[config.mk]
export PLATFORM = ihp-sg13g2
export DESIGN_NAME = regfile_wb_arbiter
export DESIGN_NICKNAME = d
export VERILOG_FILES = /design/src/rtl/regfile_wb_arbiter.sv
export SDC_FILE = /design/constraint.sdc
export NUM_CORES = 1
export LEC_CHECK = 0
export BUFFER_PORTS_ARGS = -buffer_cell sg13g2_buf_2
export CAP_MARGIN = 5
export CORE_ASPECT_RATIO = 1.25
export CORE_MARGIN = 18
export CORE_UTILIZATION = 50
export CTS_CLUSTER_DIAMETER = 200
export CTS_CLUSTER_SIZE = 6
export DETAILED_ROUTE_END_ITERATION = 12
export PLACE_DENSITY = 0.95
export SETUP_SLACK_MARGIN = 0.02
export SYNTH_ARGS = -nofsm -noshare
export SYNTH_HDL_FRONTEND = slang
export SYNTH_SLANG_ARGS = --single-unit
[constraint.sdc]
create_clock -name clk -period 3.85 [get_ports clk]
set_clock_uncertainty 0.2 [all_clocks]
set_input_delay 0.5775 -clock clk [delete_from_list [all_inputs] [get_ports clk]]
set_output_delay 0.5775 -clock clk [all_outputs]
set_load 0.02 [all_outputs]
[src/rtl/regfile_wb_arbiter.sv]
// Round-robin arbiter that merges ALU and load writebacks into one registered register-file write port.
// Optional macro WB_BYPASS_EN adds forwarding of the staged write onto the register-file read data.
module regfile_wb_arbiter #(
  parameter int XLEN = 64,
  parameter int AW   = 5
) (
  input  logic            clk,
  input  logic            rst,
  input  logic            req0_valid,
  input  logic [AW-1:0]   req0_rd,
  input  logic [XLEN-1:0] req0_data,
  output logic            req0_ready,
  input  logic            req1_valid,
  input  logic [AW-1:0]   req1_rd,
  input  logic [XLEN-1:0] req1_data,
  output logic            req1_ready,
  input  logic            stall,
  output logic            RegWrite,
  output logic [AW-1:0]   rd,
  output logic [XLEN-1:0] writeData
`ifdef WB_BYPASS_EN
  ,
  input  logic [AW-1:0]   rs1,
  input  logic [AW-1:0]   rs2,
  input  logic [XLEN-1:0] readData1,
  input  logic [XLEN-1:0] readData2,
  output logic [XLEN-1:0] fwdData1,
  output logic [XLEN-1:0] fwdData2
`endif
);

  typedef enum logic {IDLE, WRITE} stateT;

  stateT           state_q, state_d;
  logic            lastGrant_q, lastGrant_d;
  logic [AW-1:0]   rd_q, rd_d;
  logic [XLEN-1:0] data_q, data_d;
  logic            transfer;
  logic            grant1;
  logic [AW-1:0]   selRd;
  logic [XLEN-1:0] selData;

  // On a conflict the requester that did not win last time is served.
  always_comb begin
    req0_ready = 1'b0;
    req1_ready = 1'b0;
    if (!rst && !stall) begin
      req0_ready = req0_valid && (!req1_valid || lastGrant_q);
      req1_ready = req1_valid && (!req0_valid || !lastGrant_q);
    end
  end

  assign transfer = req0_ready | req1_ready;
  assign grant1   = req1_ready;
  assign selRd    = grant1 ? req1_rd   : req0_rd;
  assign selData  = grant1 ? req1_data : req0_data;

  always_comb begin
    state_d     = IDLE;
    lastGrant_d = lastGrant_q;
    rd_d        = rd_q;
    data_d      = data_q;
    if (transfer) begin
      lastGrant_d = grant1;
      rd_d        = selRd;
      data_d      = selData;
      // Writes to x0 are consumed but never staged.
      if (selRd != '0) state_d = WRITE;
    end
  end

  always_ff @(posedge clk or posedge rst) begin
    if (rst) begin
      state_q     <= IDLE;
      lastGrant_q <= 1'b1;
      rd_q        <= '0;
      data_q      <= '0;
    end else begin
      state_q     <= state_d;
      lastGrant_q <= lastGrant_d;
      rd_q        <= rd_d;
      data_q      <= data_d;
    end
  end

  assign RegWrite  = (state_q == WRITE);
  assign rd        = rd_q;
  assign writeData = data_q;

`ifdef WB_BYPASS_EN
  assign fwdData1 = (RegWrite && (rs1 == rd) && (rs1 != '0)) ? writeData : readData1;
  assign fwdData2 = (RegWrite && (rs2 == rd) && (rs2 != '0)) ? writeData : readData2;
`endif

endmodule

; Yosys cells after proc, flatten, opt, wreduce, memory -nomap -nowiden
; Cells that the tools add are included.
[totals]
register_bits = 71
in_bits = 143
out_inout_bits = 72
elab_cells = 22
[op_classes]
n_mux = 6
bitwise_logic = 1
reduce_logical = 11
[ops]
columns = cell, count
row1 = $mux 64, 1
row2 = $logic_not 1->1, 5
row3 = $mux 5, 1
row4 = $reduce_bool 5->1, 1
row5 = $mux 1, 4
row6 = $logic_and 1x1->1, 3
row7 = $logic_or 1x1->1, 2
row8 = $or 1x1->1, 1

; Depth between registers and ports, before layout
; Gate-level depths: netlist (run 1).
[logic_depth]
word_depth = 8
mapped_depth = 7
mapped_depth_nobuf = 5

; Least setup slack after synthesis (run 1)
; OpenSTA, ideal clock, no wires.
[synth_path]
path_type = input to output
from = in stall
to = out req1_ready
arrival_ns = 1.036
required_time_ns = 3.072
path_slack_ns = 2.036
cell_stages = 5
path_buffers = 3
path_cell_list = nor2_2 and3_1 buf_8 buf_8 buf_4
[synth_via]
elab_chain_cells = 3
[synth_lines]
columns = element, line_no
row1 = from (decl), 17  ; input logic stall,
row2 = $logic_not 1->1, 47  ; if (!rst && !stall) begin
row3 = $logic_and 1x1->1, 47
row4 = $mux 1, 47
row5 = to (decl), 16  ; output logic req1_ready,
; Every way passes these cells.

; Final worst setup path (run 1)
[layout_path]
from = in rst
to = reg data_q[3], in the netlist writeData[3]
[layout_via]
elab_chain_cells = 4
elab_cells_between_ends = 6
classes_between = mux (3) / bitwise (1) / reduce/logical (2)
[layout_lines]
columns = element, line_no
row1 = from (decl), 8  ; input logic rst,
row2 = $logic_not 1->1 (no source line) (*), -
row3 = $logic_and 1x1->1 (*), 47
row4 = $mux 1, 47
row5 = $mux 64 / $or 1x1->1 (equally long branches), "56, 53"
row6 = to (signal assigned), 82  ; data_q <= data_d;
row7 = to (decl), 37  ; logic [XLEN-1:0] data_q, data_d;
; Every way passes the cells marked *; elsewhere a longest branch is shown, timed or not.
; A chain may end at the register's enable or synchronous reset.

==> results of run 1 <==
-- sequential cells by signal, summed over array words and instances, names as in the netlist --
register	count
RegWrite	1
lastGrant_q	1
rd	5
writeData	64
-- metrics by stage --
stage | setup slack (ns) | instance area, µm² | utilization, % | hold slack, ns | instances
5_1_grt | 1.50 | 8670 | 69.2 | 0.108 | 656
6_report | 1.61 | 8670 | 69.2 | 0.0934 | 656
4_1_cts | 1.63 | 8670 | 69.2 | 0.0954 | 656
3_5_place_dp | 1.33 | 8220 | 65.7 | 0.0852 | 630
3_3_place_gp | 1.47 | 8220 | 65.7 | 0.0811 | 630
2_1_floorplan | 1.63 | 6380 | - | 0.0750 | 392
-- power breakdown --
group	switching, mW	internal, mW
combinational	0.282	0.203
sequential	0.0661	1.23
clock	0.198	0.319
-- cells by family (layout without fill, tap and decap cells) --
group	count (synthesis)	in the layout	synth area share, %
flops	71	71	54.6
simple gates	77	77	9.11
buf+inv	103	367	14.3
compound gates	141	141	22.0
-- layout make-up --
| type | count | area (µm²) | share of cell area, % |
|---|---|---|---|
| flip-flops and latches | 71 | 3480 | 40.1 |
| repair buffers | 269 | 2340 | 27.0 |
| multi-input cells | 218 | 1980 | 22.9 |
| inverters | 72 | 421 | 4.86 |
| clock buffers | 17 | 392 | 4.52 |
| clock inverters | 9 | 49.0 | 0.565 |
-- worst paths after layout --
check                                            endpoint  slack, ns
worst max-delay path             writeData[3]$_DFFE_PP0P_       1.61
worst min register to register  writeData[47]$_DFFE_PP0P_       0.09
max in group asynchronous       writeData[59]$_DFFE_PP0P_       2.29
worst min-delay path            writeData[47]$_DFFE_PP0P_       0.09
min in group asynchronous       writeData[36]$_DFFE_PP0P_       0.38
worst max register to register   writeData[3]$_DFFE_PP0P_       1.78
-- per-layer routing --
layer   vias to the layer above  global-route usage [%]  wire, µm
Metal1                     1890                       -         -
Metal2                     1690                    28.8      9520
Metal3                      191                    14.3      6830
Metal4                        2                   0.192       965
Metal5                        -                       0         6
-- cells in the final DEF (no fill, tap or decap), drive strengths merged --
master,count
nand3,1
nor2,1
nor4,1
nand2b,1
o21ai,2
nand4,1
dfrbpq,71
inv,81
nor2b,1
nand2,70
a21oi,70
a22oi,69
and3,1
buf,286
-- worst max-delay path, stage by stage --
cell	delay [ns]
buf_2	0.07
nor2_2	0.07
nand3_1	0.40
buf_1	0.23
buf_1	0.15
buf_1	0.14
buf_1	0.14
buf_1	0.15
buf_1	0.16
nand2_1	0.08
a22oi_1	0.07
==> flow_summary.ini, run 1 <==
[logic_synthesis]
yosysWarnings = 1
netlist_area_mm2 = 0.00638
synth_seq_cells = 71
avgSynthCellArea_um2 = 16.3
yosys-top-cells-area = dfrbpq_1 55%, a22oi_1 12%, a21oi_1 10%
synth_cell_types = 17
yosysSeqAreaShare_pct = 54.6
synth_area_leader_cell = dfrbpq_1
synthTopCellsByCount = 71 x dfrbpq_1, 71 x inv_1, 70 x a21oi_1, 70 x nand2_1, 69 x a22oi_1
synth_top_area_share_pct = 54.6
postSynthCellCount = 392
syn_nets = 535
ys_dominant_reg_cell = dfrbpq_1

[sta]
tns_ns = 0
drv_fanout = 1
rsz0062_at_grt = no
worst_pin_slew_ns = 0.463
setup_viol = 0
relSlewSlack_pct = 81.5
max_freq_mhz = 446
min_period_over_period_pct = 58.3
period_needed_ns = 2.24
slew_violations = 0
hold_viol = 0

[worst_hold_path]
hold_start = writeData[47]$_DFFE_PP0P_
whs_path_depth = 2
hold_class = reg -> reg

[clock_tree]
cts_setup_buffers = 0
clkLatencyLatePin_ns = 0.32
cts_resized = 0
root_buffer = buf_4
cts_tree = built
cts-hold-fix-buffers = 0
cts_max_path_buffers = 2
cts_buffers = 17
cts-htree-levels = 4
cts_num_sinks = 71
clk_pin_slew_ns = 0.03

[placed_design]
dpl.hpwl_mm = 14.4
numPortBuffers = 214
place.gp.congestion = 0.586

[cells_and_area]
layout-drive-gt1-share_pct = 35.5
num-nets-final = 792
fill_cells = 584
syn2layout_area_growth_pct = 35.9
antennaDiodeCount = 0

[global_routing]
overflow = 0
grtUsageTotal_pct = 10.3
grt_max_degree = 17
grt_pass1_vias = 3587
grt_pass1_wl_mm = 25.3
antenna_found_initial = 0

[power]
p_per_area_mw_per_mm2 = 265
irDropWorstVdd_uv = 3160
power.total_mw = 2.29
p_leak_nw = 309

[die]
rows = 33
fp.dieW_um = 137
die_h_um = 162
design.die.area_mm2 = 0.0222
ios = 215
core_area_mm2 = 0.0125
start_util_pct = 51.0
taps = 0

[setup_path]
start_kind = input pin
required_ns = 3.85
rr_worst_depth = 10
cp_max_fo = 8
arrival_ns = 2.24
path_class = in -> reg
cp-end-kind = flop
r2r-start = lastGrant_q$_DFFE_PP1P_
startpoint = rst

[job]
cap_violations = 0

[routing]
vias = 3773
routed_wl_mm = 17.3
initialDrtViolationCount = 227
drc = 0
first_pass_iters = 5
antenna_left = 0
routedWlPerCell_um = 26.4
via_per_inst = 5.75

[outcome]
violations = max-fanout violations
status = finished with violations
Note: power is estimated with default switching activity, not from simulation.
==> run 2, diff against run 1 <==
Settings changed: CORE_UTILIZATION 50 to 42, PLACE_DENSITY 0.95 to 0.87.
Clock period 3.85 ns to 2 ns, I/O delays scaled along.
==> flow_summary.ini, run 2 (same netlist as run 1, synthesis figures left out) <==
[clock_tree]
cts_tree = built
clkLatencyLatePin_ns = 0.33
cts_max_path_buffers = 2
cts_num_sinks = 71
cts-htree-levels = 4
cts_buffers = 17
root_buffer = buf_4
clk_pin_slew_ns = 0.03

[outcome]
violations = max-fanout violations
status = finished with violations

[routing]
routed_wl_mm = 23.5
initialDrtViolationCount = 370
drc = 0
first_pass_iters = 4
routedWlPerCell_um = 29.2
via_per_inst = 5.79
vias = 4647
antenna_left = 0

[cells_and_area]
syn2layout_area_growth_pct = 72.5
antennaDiodeCount = 0
largest_reg_flops = 64
register_area_mm2 = 0.00348
fin_cells = 803
layout-drive-gt1-share_pct = 30.4
mostFrequentLayoutCell = buf_2
num-nets-final = 939
multi_input_area_mm2 = 0.00198
fill_cells = 598
final_cell_mix = 224 x buf_2, 137 x dlygate4sd3_1, 80 x inv_1

[sta]
period_needed_ns = 1.88
hold_viol = 0
min_period_over_period_pct = 94.2
worst_pin_slew_ns = 0.254
slew_violations = 0
relSlewSlack_pct = 89.9
max_freq_mhz = 531
drv_fanout = 1
rsz0062_at_grt = no
setup_viol = 0
tns_ns = 0

[die]
core_area_mm2 = 0.0150
fp.dieW_um = 146
rows = 36
start_util_pct = 42.6
die_h_um = 174
design.die.area_mm2 = 0.0254
ios = 215
taps = 0

[power]
p_per_area_mw_per_mm2 = 450
p_leak_nw = 371
irDropWorstVdd_uv = 6170

[global_routing]
grt_pass1_wl_mm = 34.1
grtUsageTotal_pct = 12.3
grt_pass1_vias = 4428
grt_max_degree = 17
overflow = 0
antenna_found_initial = 0

[setup_path]
required_ns = 2.01
cp-end-kind = flop
start_kind = flop
rr_worst_depth = 7
cp_max_fo = 8
path_class = reg -> reg
arrival_ns = 1.90

[job]
cap_violations = 0

[worst_hold_path]
hold_class = in -> reg
whs_path_depth = 3

[placed_design]
dp_cells = 640
dpl.hpwl_mm = 15.0
place.gp.congestion = 0.586
numPortBuffers = 214
[run 2: cell count changes in the layout (fill, tap and decap cells not counted), sizes merged]
cell and delta:
buf +10, dlygate4sd3 +137
[run 2: timing repair]
item                                    in CTS  in global routing
setup buffers                                0                  0
gates resized for setup                      0                  3
endpoints found under the hold margin       70                  3
endpoints found under the setup margin       0                  9
hold buffers                               134                  3
[run 2: critical path, stage by stage, from the launching register on]
cell           delay [ns]
dfrbpq_1             0.21
nand2b_1             0.08
and3_1               0.29
buf_2                0.20
buf_1                0.19
a21oi_1              0.09
a22oi_1              0.10
dlygate4sd3_1        0.41
[run 2: path summary, 6_finish.rpt]
kind                       slack [ns]                         to                       from
min                              0.03  writeData[41]$_DFFE_PP0P_              req0_data[41]
max reg2reg                      0.12  writeData[44]$_DFFE_PP0P_    lastGrant_q$_DFFE_PP1P_
min in group asynchronous        0.16    lastGrant_q$_DFFE_PP1P_                        rst
max in group asynchronous        0.98  writeData[59]$_DFFE_PP0P_                        rst
max                              0.12  writeData[44]$_DFFE_PP0P_    lastGrant_q$_DFFE_PP1P_
min reg2reg                      0.11  writeData[33]$_DFFE_PP0P_  writeData[33]$_DFFE_PP0P_
[run 2: metal layers]
| layer | part of all wire [%] | global-route usage, % | vias to the layer above | routed length, µm |
|---|---|---|---|---|
| Metal1 | - | - | 2189 | - |
| Metal2 | 55 | 35.7 | 2130 | 13000 |
| Metal3 | 35 | 14.8 | 328 | 8140 |
| Metal4 | 9.9 | 1.60 | 0 | 2320 |
| Metal5 | 0 | 0 | - | 0 |
[run 2: final cells by class]
class | instances | share of cell area (%)
repair buffers | 416 | 42.5
inverters | 72 | 3.83
clock inverters | 9 | 0.445
flip-flops and latches | 71 | 31.6
multi-input cells | 218 | 18.0
clock buffers | 17 | 3.56
[run 2: where the power goes]
group / total [mW] / switching (mW) / internal, mW
Sequential: 2.49 / 0.130 / 2.36
Combinational: 1.46 / 0.640 / 0.815
Clock: 1.01 / 0.392 / 0.616
Total: 4.95 / 1.16 / 3.79
[run 2: per-stage QoR]
stage          instance area, µm²  worst slack, ns  util (%)  hold slack, ns  power, mW
2_1_floorplan                6380           0.0544         -          0.0750       2.97
3_3_place_gp                 8320            0.402      55.6          0.0791       3.40
3_5_place_dp                 8320            0.309      55.6          0.0846       3.44
4_1_cts                     10900            0.134      73.2         -0.0170       4.90
5_1_grt                     11000           0.0368      73.5          0.0214       5.15
6_report                    11000            0.116      73.5          0.0273       4.95
